--- config.mk ---
export PLATFORM = asap7
export DESIGN_NAME = clk_div_prog_flat
export DESIGN_NICKNAME = d
export VERILOG_FILES = /design/src/rtl/clk_div_pkg.sv /design/src/rtl/clk_div_prog_if.sv /design/src/rtl/clk_div_cnt.sv /design/src/rtl/clk_div_prog.sv /design/src/flat_wrapper.sv
export SDC_FILE = /design/constraint.sdc
export NUM_CORES = 1
export LEC_CHECK = 0
export ABC_CLOCK_PERIOD_IN_PS = 750
export BUFFER_PORTS_ARGS = -buffer_cell BUFx2_ASAP7_75t_R
export CAP_MARGIN = 15
export CORE_AREA = 1.5 1.5 12.6 7.3
export CORNER = TC
export DETAILED_ROUTE_END_ITERATION = 8
export DIE_AREA = 0 0 14.1 8.8
export PLACE_DENSITY_LB_ADDON = 0.2
export SYNTH_ARGS = -nofsm -noshare
export SYNTH_HDL_FRONTEND = slang
export SYNTH_SLANG_ARGS = --single-unit
--- constraint.sdc ---
# times in ps, capacitances in fF
create_clock -name clk -period 750 [get_ports clk]
set_input_delay 37.5 -clock clk [delete_from_list [all_inputs] [get_ports clk]]
set_output_delay 37.5 -clock clk [all_outputs]
set_load 1 [all_outputs]
--- src/rtl/clk_div_pkg.sv ---
// Shared definitions for the programmable clock divider.
//   state_e     : IDLE / RUN control state
//   mode_e      : output shape (SQUARE = ~50% duty, PULSE = one-cycle strobe)
//   clamp_div() : maps divide ratios 0 and 1 to 2 (smallest legal period)
//   CLK_DIV_W / CLK_DIV_DEF : default ratio width and reset ratio
package clk_div_pkg;

    localparam int unsigned CLK_DIV_W   = 8;
    localparam int unsigned CLK_DIV_DEF = 4;

    typedef enum logic { IDLE = 1'b0, RUN = 1'b1 } state_e;
    typedef enum logic { SQUARE = 1'b0, PULSE = 1'b1 } mode_e;

    // Ratios below 2 cannot form a period with both a start and a boundary
    // cycle, so they are promoted to 2.
    function automatic logic [31:0] clamp_div(input logic [31:0] n);
        return (n < 32'd2) ? 32'd2 : n;
    endfunction

endpackage

--- src/rtl/clk_div_prog_if.sv ---
// Control/status bundle for clk_div_prog.
//   en      : run enable (0 forces idle)
//   load    : one-cycle request to capture div_in
//   div_in  : requested divide ratio
//   mode    : 0 = square output, 1 = pulse output
//   clk_div : registered divided clock
//   tick    : registered strobe on the first cycle of each period
//   pend    : a loaded ratio is waiting for the next boundary
// master = the block driving controls, slave = the divider itself.
interface clk_div_prog_if #(
    parameter int unsigned DIV_W = 8
);
    logic             en;
    logic             load;
    logic [DIV_W-1:0] div_in;
    logic             mode;
    logic             clk_div;
    logic             tick;
    logic             pend;

    modport master (output en, load, div_in, mode, input clk_div, tick, pend);
    modport slave  (input en, load, div_in, mode, output clk_div, tick, pend);
endinterface

--- src/rtl/clk_div_cnt.sv ---
// Modulo-N period counter.
//   clk, rst  : clock, synchronous active-high reset
//   run       : block is currently in RUN
//   en        : run enable for the next cycle
//   div       : active ratio N (always >= 2)
//   cnt_d     : counter value for the next cycle (lets the parent decode
//               registered outputs that line up with the counter)
//   boundary  : this cycle is the last of a period (RUN, cnt == N-1)
module clk_div_cnt #(
    parameter int unsigned DIV_W = 8
) (
    input  logic             clk,
    input  logic             rst,
    input  logic             run,
    input  logic             en,
    input  logic [DIV_W-1:0] div,
    output logic [DIV_W-1:0] cnt_d,
    output logic             boundary
);
    logic [DIV_W-1:0] cnt_q;
    logic             wrap;

    always_comb begin
        // >= rather than == keeps the counter bounded even if it ever sat
        // above N-1; in normal operation both are equivalent.
        wrap     = (cnt_q >= div - {{(DIV_W-1){1'b0}}, 1'b1});
        boundary = run && wrap;
        // Leaving RUN, sitting in IDLE, entering RUN and wrapping all land
        // on 0; only a mid-period RUN cycle that stays enabled advances.
        cnt_d    = (run && en && !wrap) ? cnt_q + {{(DIV_W-1){1'b0}}, 1'b1}
                                        : '0;
    end

    always_ff @(posedge clk) begin
        if (rst) cnt_q <= '0;
        else     cnt_q <= cnt_d;
    end
endmodule

--- src/rtl/clk_div_prog.sv ---
// Programmable clock divider with glitch-free ratio and mode updates.
//   clk, rst : clock, synchronous active-high reset
//   bus      : clk_div_prog_if slave (en/load/div_in/mode in,
//              clk_div/tick/pend out)
// New ratios and mode changes are held until a period boundary (or IDLE) so
// the output never shows a truncated or stretched partial period.
module clk_div_prog
    import clk_div_pkg::*;
#(
    parameter int unsigned DIV_W   = CLK_DIV_W,
    parameter int unsigned DEF_DIV = CLK_DIV_DEF
) (
    input  logic           clk,
    input  logic           rst,
    clk_div_prog_if.slave  bus
);
    localparam logic [DIV_W-1:0] RST_DIV = DIV_W'(clamp_div(32'(DEF_DIV)));

    state_e           state_q, state_d;
    mode_e            mode_q, mode_d;
    logic [DIV_W-1:0] cur_div_q, cur_div_d;
    logic [DIV_W-1:0] pend_div_q, pend_div_d;
    logic             pend_q, pend_d;
    logic             clk_div_q, clk_div_d;
    logic             tick_q, tick_d;

    logic [DIV_W-1:0] cnt_d;
    logic             boundary;
    logic [DIV_W-1:0] half_n;
    logic             apply;

    clk_div_cnt #(.DIV_W(DIV_W)) u_cnt (
        .clk      (clk),
        .rst      (rst),
        .run      (state_q == RUN),
        .en       (bus.en),
        .div      (cur_div_q),
        .cnt_d    (cnt_d),
        .boundary (boundary)
    );

    always_comb begin
        state_d    = bus.en ? RUN : IDLE;
        cur_div_d  = cur_div_q;
        pend_div_d = pend_div_q;
        pend_d     = pend_q;
        mode_d     = mode_q;

        // Ratio and mode are only swapped where a new period starts.
        apply = boundary || (state_q == IDLE);
        if (apply) begin
            mode_d = mode_e'(bus.mode);
            if (pend_q) begin
                cur_div_d = pend_div_q;
                pend_d    = 1'b0;
            end
        end

        // A load on a boundary lands in pend_div after the old pending value
        // has already been consumed, so it waits for the following boundary.
        if (bus.load) begin
            pend_div_d = DIV_W'(clamp_div(32'(bus.div_in)));
            pend_d     = 1'b1;
        end

        // Decode against next-cycle counter/ratio/mode so the registered
        // outputs are aligned with the counter.
        half_n    = (cur_div_d >> 1) + {{(DIV_W-1){1'b0}}, cur_div_d[0]};
        tick_d    = (state_d == RUN) && (cnt_d == '0);
        clk_div_d = (state_d == RUN) &&
                    ((mode_d == PULSE) ? tick_d : (cnt_d < half_n));
    end

    always_ff @(posedge clk) begin
        if (rst) begin
            state_q    <= IDLE;
            mode_q     <= SQUARE;
            cur_div_q  <= RST_DIV;
            pend_div_q <= RST_DIV;
            pend_q     <= 1'b0;
            clk_div_q  <= 1'b0;
            tick_q     <= 1'b0;
        end else begin
            state_q    <= state_d;
            mode_q     <= mode_d;
            cur_div_q  <= cur_div_d;
            pend_div_q <= pend_div_d;
            pend_q     <= pend_d;
            clk_div_q  <= clk_div_d;
            tick_q     <= tick_d;
        end
    end

    assign bus.clk_div = clk_div_q;
    assign bus.tick    = tick_q;
    assign bus.pend    = pend_q;
endmodule

--- src/flat_wrapper.sv ---
// flat-port wrapper written by rule: the top's interface ports become plain ports
module clk_div_prog_flat import clk_div_pkg::*;
#(
    parameter int unsigned DIV_W   = CLK_DIV_W,
    parameter int unsigned DEF_DIV = CLK_DIV_DEF
)
  (clk, rst, bus_en, bus_load, bus_div_in, bus_mode, bus_clk_div, bus_tick, bus_pend);
  clk_div_prog_if #(.DIV_W(DIV_W)) bus_i ();
  input  logic clk;
  input  logic rst;
  input wire logic [$bits(bus_i.en)-1:0] bus_en;
  input wire logic [$bits(bus_i.load)-1:0] bus_load;
  input wire logic [$bits(bus_i.div_in)-1:0] bus_div_in;
  input wire logic [$bits(bus_i.mode)-1:0] bus_mode;
  output wire logic [$bits(bus_i.clk_div)-1:0] bus_clk_div;
  output wire logic [$bits(bus_i.tick)-1:0] bus_tick;
  output wire logic [$bits(bus_i.pend)-1:0] bus_pend;
  assign bus_i.en = bus_en;
  assign bus_i.load = bus_load;
  assign bus_i.div_in = bus_div_in;
  assign bus_i.mode = bus_mode;
  assign bus_clk_div = bus_i.clk_div;
  assign bus_tick = bus_i.tick;
  assign bus_pend = bus_i.pend;
  clk_div_prog #(.DIV_W(DIV_W), .DEF_DIV(DEF_DIV)) u_core (.clk(clk), .rst(rst), .bus(bus_i));
endmodule
==> results.sh, run 1 <==
export IMPL_cp_end_kind="flip-flop"
export IMPL_post_route_period_util_pct=72.82
export IMPL_irDropWorstVdd_mv=1.442
export IMPL_power_internal_mw=0.08083
export IMPL_ctsResizeCount=0
export IMPL_gr_total_overflow=0
export IMPL_cap_violations=0
export IMPL_first_pass_iters=2
export IMPL_antenna_left=0
export IMPL_path_max_fanout=20
export IMPL_power_frac_comb_pct=18.9
export IMPL_cpPeakStageDelay_ps=84
export IMPL_syn_area_sq_um=30.20
export IMPL_yosys_warnings=1
export IMPL_clockBufferDepth=2
export IMPL_drive_gt1_share_pct=37.90
export IMPL_num_rows=21
export IMPL_finalClockSkew_ps=3.210
export IMPL_wl_m4_um=50
export IMPL_seqPwrFrac_pct=46.1
export IMPL_worst_slew_pin_slew_ps=134.9
export IMPL_routed_wl_m3_um=186
export IMPL_synthDistinctLibCells=41
export IMPL_die_w_um=14.10
export IMPL_place_area_sq_um=31.07
export IMPL_relSlewSlack_pct=57.85
export IMPL_cts_buffers_inserted=5
export IMPL_finalHoldWorstSlack_ps=10.03
export IMPL_m2_length_um=275
export IMPL_clkSinkCount=29
export IMPL_switching_share_pct=26.91
export IMPL_power_density_nw_per_um2=3455
export IMPL_grt_use_total_pct=5.271
export IMPL_place_hpwl_um=408.1
export IMPL_io_pins=16
export IMPL_wirelength_um=517
export IMPL_grt_setup_unrepaired="false"
export IMPL_htreeDepth=2
export IMPL_pre_cts_ws_ps=208.3
export IMPL_p_leak_nw=27.56
export IMPL_grt_pass1_vias=1734
export IMPL_grt_pass1_wl_um=839
export IMPL_drc_errors=0
export IMPL_path_cells="AND5x2 > NOR3x1 > OR4x1 > AND2x2 > OA221x2 > OR4x2 > AO211x2 > OR2x2 > XNOR2x2 > AOI221x1 > OA211x2 > OA21x2"
export IMPL_drtIter0Drc=56
export IMPL_worst_path_dominant_cell_family="simple AND/OR/NAND/NOR gates"
export IMPL_coreArea_sq_um=62.77
export IMPL_crit_path_start_kind="flip-flop"
export IMPL_cp_required_ps=801
export IMPL_clkPwrFrac_pct=35.0
export IMPL_cts_tree="done"
export IMPL_grt_max_degree=21
export IMPL_holdBufCountCts=0
export IMPL_status="finished, final reports clean"
export IMPL_post_cts_setup_buffer_count=0
export IMPL_dieArea_sq_um=124.1
export IMPL_final_nets=260
export IMPL_hold_class="in2reg"
export IMPL_syn_area_per_cell_sq_um=0.1258
export IMPL_setup_tns_ps=0
export IMPL_yosysSeqAreaShare_pct=28.01
export IMPL_syn_to_final_growth_pct=6.036
export IMPL_insertion_delay_ps=54
export IMPL_worst_slack_ps=203.8
export IMPL_clk_pin_slew_worst_paths_ps=20
export IMPL_via_count=1977
export IMPL_gp_congestion=0.4978
export IMPL_fmax_mhz=1831
export IMPL_ff_latch_area_sq_um=8.456
export IMPL_critPathBufInv=0
export IMPL_netSwitchingPower_mw=0.02976
export IMPL_hold_viol=0
export IMPL_die_y_um=8.800
export IMPL_io_buffers=15
export IMPL_setup_viol=0
export IMPL_fillers=325
export IMPL_slew_violations=0
export IMPL_initial_utilization_pct=48.11
export IMPL_ys_seq_elements=29
export IMPL_cpMaxStageDelayCell="DFFHQNx1"
export IMPL_worstPathArrival_ps=597
export IMPL_worstSetupPathType="reg2reg"
export IMPL_syn_nets=253
export IMPL_wl_per_cell_um=1.783
export IMPL_diodes=0
export IMPL_min_period_ps=546.2
export IMPL_root_buffer="BUFx4"
export IMPL_design_area_sq_um=32.02
export IMPL_syn_inst=240
export IMPL_avgViaCountPerCell=6.817
export IMPL_multi_input_area_sq_um=19.16
-- state kept, by name, summed over array words and instances (netlist names) --
register and flops:
u_core.u_cnt.cnt_q 8, u_core.state_q 1, u_core.bus.tick 1, u_core.cur_div_q 8, u_core.bus.clk_div 1, u_core.bus.pend 1, u_core.mode_q 1, u_core.pend_div_q 8
-- cells in the final DEF (no fill, tap or decap), types with 2 or more instances in the layout --
master,n
NOR2x1,17
AND4x1,2
XOR2x2,5
NAND2x1,19
OR3x1,9
OR2x2,6
AOI21x1,2
OR4x1,3
AND3x1,15
BUFx2,15
AOI211x1,2
INVx1,26
BUFx4,5
AO211x2,4
DFFHQNx1,29
OA21x2,4
AO21x1,15
AO32x1,2
NOR3x1,4
XNOR2x2,10
OAI21x1,5
AND2x2,20
BUFx4f,2
OA211x2,10
-- per-stage QoR --
stage / utilization (%) / std cells / total power [mW]
after global placement: 49.50 / 282 / 0.07360
after global routing: 51.01 / 290 / 0.1138
final: 51.01 / 290 / 0.1106
after floorplan: - / 240 / 0.07180
after detailed placement: 49.50 / 282 / 0.07357
after CTS: 51.01 / 290 / 0.1111
-- layout make-up --
class / instances / share of cell area (%)
Sequential cell: 29 / 26.41
Timing Repair Buffer: 15 / 3.415
Clock buffer: 8 / 2.960
Multi-Input combinational cell: 170 / 59.84
Inverter: 26 / 3.552
Tap cell: 42 / 3.825
-- kinds of logic (layout without fill, tap and decap cells) --
family                   after synthesis  count (layout)  synth area share [%]
AO/OA/AOI/OAI                         51              51                 21.25
AND/OR/NAND/NOR                      103             103                 33.80
XOR/XNOR                              15              15                 7.967
flip-flops                            29              29                 28.01
adder cells (fa/ha/maj)                1               1                0.4346
buffers and inverters                 41              49                 8.547
-- power groups by stage --
| stage | logic [mW] | registers, mW | clock network (mW) |
|---|---|---|---|
| global route | 0.0219 | 0.0512 | 0.0408 |
| floorplan | 0.0205 | 0.0513 | 0 |
| finish | 0.0209 | 0.0510 | 0.0387 |
| CTS | 0.0209 | 0.0510 | 0.0392 |
| global placement | 0.0209 | 0.0527 | 0 |
| detailed placement | 0.0209 | 0.0527 | 0 |
-- final timing paths --
kind | slack [ps] | startpoint | endpoint | cells after the start
max | 204 | u_core.cur_div_q[0] | u_core.bus.clk_div | 12
min | 10 | rst | u_core.pend_div_q[1] | 2
max reg2reg | 204 | u_core.cur_div_q[0] | u_core.bus.clk_div | 12
min reg2reg | 72 | u_core.pend_div_q[1] | u_core.pend_div_q[1] | 1
-- per-layer routing --
metal,global-route usage [%],vias to the layer above,part of all wire [%]
M7,0,-,0
M6,0,0,0
M5,0.9091,0,0.97
M1,-,823,-
M3,7.439,101,36
M2,15.17,1042,53
M4,2.515,11,9.7
-- synth_stat cells (all sizes together) --
master	instances	area (sq um)
AND2	21	1.895
AND3	15	1.312
AND4	3	0.3208
AND5	1	0.2916
AO21	16	1.414
AO211	4	0.9331
AO32	2	0.2333
AO33	1	0.1458
AOI21	2	0.2333
AOI211	2	0.3499
AOI221	1	0.2041
BUF	15	1.443
DFFHQN	29	8.456
INV	26	1.137
MAJ	1	0.1312
NAND2	19	1.662
NAND3	2	0.4520
NOR2	17	1.487
NOR3	5	0.9331
OA21	4	0.4082
OA211	10	1.166
OA22	1	0.1458
OA221	1	0.2333
OA31	1	0.2187
OAI21	5	0.5832
OAI22	1	0.1458
OR2	6	0.5249
OR3	9	0.7873
OR4	4	0.4228
OR5	1	0.1166
XNOR2	10	1.604
XOR2	5	0.8019
-- worst register-to-register path, delay by kind of cell (launching register included) --
kind	cells	stage delay (ps)
flops	1	84
compound gates	5	179
xor+xnor	1	31
simple gates	6	250
Note: power is estimated with default switching activity, not from simulation.
==> run 2: changes to the inputs <==
- ABC_CLOCK_PERIOD_IN_PS: 750 -> 510
- clock period: 750 -> 510 ps (I/O delays scaled with it)
==> run 2 against run 1 <==
Net effect:
- power grew 41%
- critical path depth is the same
- global-route usage grew 0.23 points
- via count grew 2.4%
- critical endpoint unchanged
- combinational power grew 70%
- sequential share of layout area shrank 1.2 points
- non-clock buffer count grew 19
==> results.sh, run 2 (synthesis results as in run 1) <==
export IMPL_via_count=2025
export IMPL_setup_viol=0
export IMPL_clk_pin_slew_worst_paths_ps=19
export IMPL_worstSetupPathType="reg2reg"
export IMPL_status="finished, final reports clean"
export IMPL_finalHoldWorstSlack_ps=3.653
export IMPL_insertion_delay_ps=54
export IMPL_drc_errors=0
export IMPL_gr_total_overflow=0
export IMPL_fillers=347
export IMPL_min_period_ps=494.9
export IMPL_htreeDepth=2
export IMPL_root_buffer="BUFx4"
export IMPL_slew_violations=0
export IMPL_grt_use_total_pct=5.504
export IMPL_hold_depth=2
export IMPL_post_route_period_util_pct=97.04
export IMPL_worst_slew_pin_slew_ps=137.9
export IMPL_cp_end_kind="flip-flop"
export IMPL_diodes=0
export IMPL_grt_setup_unrepaired="false"
export IMPL_setup_tns_ps=0
export IMPL_die_w_um=14.10
export IMPL_worstPathArrival_ps=546
export IMPL_relSlewSlack_pct=56.90
export IMPL_top_regs="u_core.cur_div_q x8, u_core.pend_div_q x8, u_core.u_cnt.cnt_q x8"
export IMPL_io_buffers=15
export IMPL_clkSinkCount=29
export IMPL_worst_slack_ps=15.08
export IMPL_die_y_um=8.800
export IMPL_path_max_fanout=8
export IMPL_wirelength_um=541
export IMPL_grt_pass1_vias=1848
export IMPL_irDropWorstVdd_mv=2.631
export IMPL_drtIter0Drc=28
export IMPL_finalClockSkew_ps=2.538
export IMPL_syn_to_final_growth_pct=11.30
export IMPL_antenna_left=0
export IMPL_reg2reg_depth=12
export IMPL_wl_per_cell_um=1.756
export IMPL_grt_max_degree=21
export IMPL_hold_viol=0
export IMPL_mostFrequentLayoutCells="DFFHQNx1 (29), INVx1 (26), AND2x2 (20)"
export IMPL_cts_tree="done"
export IMPL_p_leak_nw=30.74
export IMPL_hold_class="in2reg"
export IMPL_final_nets=279
export IMPL_first_pass_iters=4
export IMPL_power_density_nw_per_um2=4628
export IMPL_initial_utilization_pct=48.11
export IMPL_grt_pass1_wl_um=853
export IMPL_avgViaCountPerCell=6.575
export IMPL_num_rows=21
export IMPL_gp_congestion=0.5168
export IMPL_crit_path_start_kind="flip-flop"
export IMPL_cap_violations=0
export IMPL_drive_gt1_share_pct=42.48
export IMPL_place_hpwl_um=426.4
export IMPL_final_common_cell="DFFHQNx1"
export IMPL_cts_buffers_inserted=5
export IMPL_coreArea_sq_um=62.77
export IMPL_pre_cts_ws_ps=4.792
export IMPL_dieArea_sq_um=124.1
export IMPL_cp_required_ps=561
export IMPL_clockBufferDepth=2
export IMPL_io_pins=16
export IMPL_fmax_mhz=2021
## run 2: changes by cell type in the layout (fill, tap and decap cells not counted), sizes merged
cell and change:
BUF +18
## run 2: repair_timing
| item | CTS | global route |
|---|---|---|
| endpoints found under the setup margin | 0 | 1 |
| hold endpoints to repair | 0 | 1 |
| setup buffers | 0 | 5 |
| resized for setup | 0 | 1 |
| hold buffers | 0 | 1 |
## run 2: layer usage
metal	vias to the layer above	wire, um	track usage [%]
M6	0	0	0
M3	76	211	8.437
M4	11	55	3.095
M1	861	-	-
M2	1077	264	14.41
M7	-	0	0
M5	0	9	1.246
## run 2: per-stage QoR
| stage | utilization (%) | area [sq um] | power [mW] | instances |
|---|---|---|---|---|
| global placement | 51.50 | 32.32 | 0.1104 | 295 |
| finish | 53.54 | 33.61 | 0.1555 | 308 |
| CTS | 52.61 | 33.02 | 0.1552 | 302 |
| detailed placement | 51.50 | 32.32 | 0.1105 | 295 |
| floorplan | - | 30.20 | 0.1056 | 240 |
| global route | 53.54 | 33.61 | 0.1608 | 308 |
## run 2: worst max-delay path, cell delays in order, from the launching register on
cell and delay (ps):
DFFHQNx1 66, AND5x2 52, NOR3x1 23, OR4x1 47, AND2x2 27, OA221x2 45, OR4x2 52, AO211x2 36
OR2x2 28, XNOR2x2 31, AOI221x1 16, OA211x2 40, OA21x2 24
## run 2: worst paths after layout
kind	from	end	slack, ps
setup / recovery	u_core.cur_div_q[0]	u_core.bus.clk_div	15
hold / removal	bus_div_in[5]	u_core.pend_div_q[5]	4
setup reg to reg	u_core.cur_div_q[0]	u_core.bus.clk_div	15
hold reg to reg	u_core.pend_div_q[1]	u_core.pend_div_q[1]	71
## run 2: final cells by class
cell class | count | area [sq um] | area share (%)
clock buffer | 7 | 0.6998 | 2.082
sequential | 29 | 8.456 | 25.16
tap | 42 | 1.225 | 3.644
timing repair buffer | 34 | 2.916 | 8.677
multi-input combinational | 170 | 19.17 | 57.05
inverter | 26 | 1.137 | 3.384
## run 2: report_power, final
part	internal [mW]	leakage (nW)	switching (mW)
sequential	0.0707	6.48	0.00306
clock	0.0232	0.801	0.0230
combinational	0.0183	23.5	0.0173
total	0.112	30.7	0.0433
==> run 3: changes to the inputs <==
- CORE_AREA: 1.5 1.5 12.6 7.3 -> 1.5 1.5 12 7
- DIE_AREA: 0 0 14.1 8.8 -> 0 0 13.5 8.5
- SYNTH_HIERARCHICAL: default -> 1
- SYNTH_MINIMUM_KEEP_SIZE: default -> 0
==> run 3 against run 2 <==
Net effect:
- synthesized area grew 5.4%
- global-route usage grew 1.2 points
- power grew 0.36%
- synthesized cell count grew 12%
- clock power shrank 4%
- die area shrank 7.5%
- cell count grew 14%
- count of clock-buffer cells in the layout shrank 1
- utilization grew 15 points
- worst hold slack lost 0.097 ps
- critical endpoint is now u_core/bus.clk_div
==> results.sh, run 3 <==
export IMPL_grt_setup_unrepaired="true"
export IMPL_io_pins=16
export IMPL_yosysSeqAreaShare_pct=26.57
export IMPL_syn_area_per_cell_sq_um=0.1183
export IMPL_design_area_sq_um=36.99
export IMPL_drtIter0Drc=73
export IMPL_cts_buffers_inserted=5
export IMPL_reg2reg_to="u_core/bus.clk_div"
export IMPL_initial_utilization_pct=59.22
export IMPL_slew_violations=0
export IMPL_final_common_cell="INVx1"
export IMPL_synth_area_leaders="DFFHQNx1 (27%), AO21x1 (5.5%), OA211x2 (5.1%)"
export IMPL_ff_latch_area_sq_um=8.456
export IMPL_hold_depth=2
export IMPL_drc_errors=0
export IMPL_place_area_sq_um=35.59
export IMPL_wirelength_um=629
export IMPL_post_route_period_util_pct=99.16
export IMPL_worstHoldStart="bus_div_in[3]"
export IMPL_min_period_ps=505.7
export IMPL_syn_to_final_growth_pct=16.22
export IMPL_diodes=0
export IMPL_grt_max_degree=17
export IMPL_syn_nets=282
export IMPL_via_count=2535
export IMPL_root_buffer="BUFx2"
export IMPL_relSlewSlack_pct=67.48
export IMPL_worst_slew_pin_slew_ps=104.1
export IMPL_path_max_fanout=7
export IMPL_cts_tree="done"
export IMPL_die_y_um=8.500
export IMPL_gp_congestion=0.5693
export IMPL_pre_cts_ws_ps=-0.7703
export IMPL_io_buffers=15
export IMPL_power_density_nw_per_um2=4220
export IMPL_hold_class="in2reg"
export IMPL_place_hpwl_um=512.5
export IMPL_p_leak_nw=36.72
export IMPL_setup_tns_ps=0
export IMPL_first_pass_iters=2
export IMPL_top_regs="u_core/cur_div_q x8, u_core/pend_div_q x8, u_core/u_cnt/cnt_q x8"
export IMPL_worstPathArrival_ps=547
export IMPL_coreArea_sq_um=53.74
export IMPL_htreeDepth=2
export IMPL_worstSetupPathType="reg2reg"
export IMPL_wl_per_cell_um=1.797
export IMPL_clockBufferDepth=2
export IMPL_num_rows=19
export IMPL_syn_inst=269
export IMPL_hold_viol=0
export IMPL_status="finished, final reports clean"
export IMPL_irDropWorstVdd_mv=1.467
export IMPL_yosysMostFrequentCell="INVx1"
export IMPL_clkSinkCount=29
export IMPL_finalClockSkew_ps=6.015
export IMPL_yosys_top_cells_count="INVx1 (35), DFFHQNx1 (29), AO21x1 (20)"
export IMPL_drive_gt1_share_pct=43.59
export IMPL_synth_top_area_share_pct=26.57
export IMPL_post_route_util_pct=68.83
export IMPL_multi_input_area_sq_um=21.05
export IMPL_gr_total_overflow=0
export IMPL_fmax_mhz=1977
export IMPL_insertion_delay_ps=52
export IMPL_yosys_area_top_type="DFFHQNx1"
export IMPL_r2r_start="u_core/cur_div_q[0]"
export IMPL_cp_required_ps=551
export IMPL_setup_viol=0
export IMPL_grt_pass1_wl_um=1004
export IMPL_cp_end_kind="flip-flop"
export IMPL_reg2reg_depth=16
export IMPL_clk_pin_slew_worst_paths_ps=30
export IMPL_antenna_left=0
export IMPL_avgViaCountPerCell=7.243
export IMPL_hold_end="u_core/pend_div_q[3]"
export IMPL_fillers=295
export IMPL_dieArea_sq_um=114.8
export IMPL_power_total_mw=0.1561
export IMPL_cap_violations=0
export IMPL_mostFrequentLayoutCells="INVx1 (32), DFFHQNx1 (29), BUFx3 (28)"
export IMPL_crit_path_start_kind="flip-flop"
export IMPL_grt_use_total_pct=6.744
export IMPL_synthDistinctLibCells=36
export IMPL_final_nets=324
export IMPL_grt_pass1_vias=2338
export IMPL_async_reset_ff_share_pct=0
export IMPL_synth_ff_type="DFFHQNx1"
export IMPL_die_w_um=13.50
export IMPL_worst_slack_ps=4.298
export IMPL_reg2reg_slack_ps=4
export IMPL_ys_seq_elements=29
export IMPL_yosys_warnings=34
export IMPL_syn_area_sq_um=31.83
run 3: cell types whose count changed in the layout (fill, tap and decap cells not counted), moves of 5 or more:
cell / before / now
INVx1: 26 / 32
OR4x1: 3 / 11
OR3x1: 9 / 14
AND2x2: 20 / 11
OA21x2: 4 / 11
NOR2x1: 17 / 8
BUFx3: 15 / 28
AND3x2: 0 / 7
AO21x1: 14 / 19
AO221x1: 0 / 7
BUFx4: 5 / 0
XNOR2x2: 10 / 5
run 3: where the power goes:
part / switching [mW] / internal (mW) / total, mW
Combinational: 0.0183 / 0.0197 / 0.0380
Clock: 0.0246 / 0.0197 / 0.0443
Sequential: 0.00339 / 0.0704 / 0.0738
Total: 0.0463 / 0.110 / 0.156
run 3: worst max-delay path by stage:
stage	endpoint	start	slack, ps
final	u_core/bus.clk_div	u_core/cur_div_q[0]	4
after global routing	u_core/bus.clk_div	u_core/cur_div_q[0]	-9
after CTS	u_core/bus.clk_div	u_core/cur_div_q[2]	0.8
after detailed placement	u_core/bus.clk_div	u_core/cur_div_q[2]	-0.8
after global placement	u_core/bus.clk_div	u_core/cur_div_q[4]	2
after floorplan	u_core/bus.clk_div	u_core/cur_div_q[2]	-55
run 3: timing repair:
action                     4_1_cts  5_1_grt
resized for setup                0        8
setup endpoints to repair        1        1
hold buffers                     1        0
hold endpoints to repair         2        0
pin swaps                        1       11
setup buffers                    0        3
run 3: metrics by stage:
step / cells / hold WS, ps
2_1_floorplan: 269 / 21.97
3_3_place_gp: 338 / 56.68
3_5_place_dp: 338 / 56.72
4_1_cts: 347 / 2.464
5_1_grt: 350 / 0.6455
6_report: 350 / 3.555
run 3: per-layer routing:
| layer | global-route usage, % | part of all wire (%) | routed length [um] | up-vias |
|---|---|---|---|---|
| M5 | 1.211 | 1.6 | 10 | 0 |
| M3 | 13.90 | 46 | 290 | 132 |
| M2 | 14.69 | 40 | 250 | 1338 |
| M4 | 2.813 | 12 | 78 | 10 |
| M7 | 0 | 0 | 0 | - |
| M1 | - | - | - | 1055 |
| M6 | 0 | 0 | 0 | 0 |
run 3: worst max-delay path: stages, from the launching register on:
cell and delay [ps]:
DFFHQNx1 62, INVx2 16, OR5x1 52, BUFx3 26, OR4x1 38, INVx1 10
AO221x1 21, OA221x2 29, NOR2x2 17, BUFx6f 22, OR2x6 29, AO21x1 29
AO221x1 41, XOR2x2 37, AO211x2 27, AO211x2 21, AO21x1 17
run 3: cells by family (layout without fill, tap and decap cells):
| logic type | Yosys count | in the layout | share of synthesized area, % |
|---|---|---|---|
| adders and majority gates | 4 | 4 | 1.649 |
| buffers and inverters | 48 | 91 | 8.062 |
| and+or+nand+nor | 108 | 108 | 32.30 |
| DFF | 29 | 29 | 26.57 |
| xor gates and xnor gates | 10 | 10 | 5.039 |
| AOI/OAI and AO/OA | 70 | 70 | 26.39 |
run 3: area by class of cell:
type / count / share of cell area (%)
clock inverters: 2 / 0.3942
clock buffers: 6 / 1.537
multi-input cells: 192 / 56.92
repair buffers: 47 / 10.88
well taps: 38 / 2.996
flip-flops and latches: 29 / 22.86
inverters: 36 / 4.415
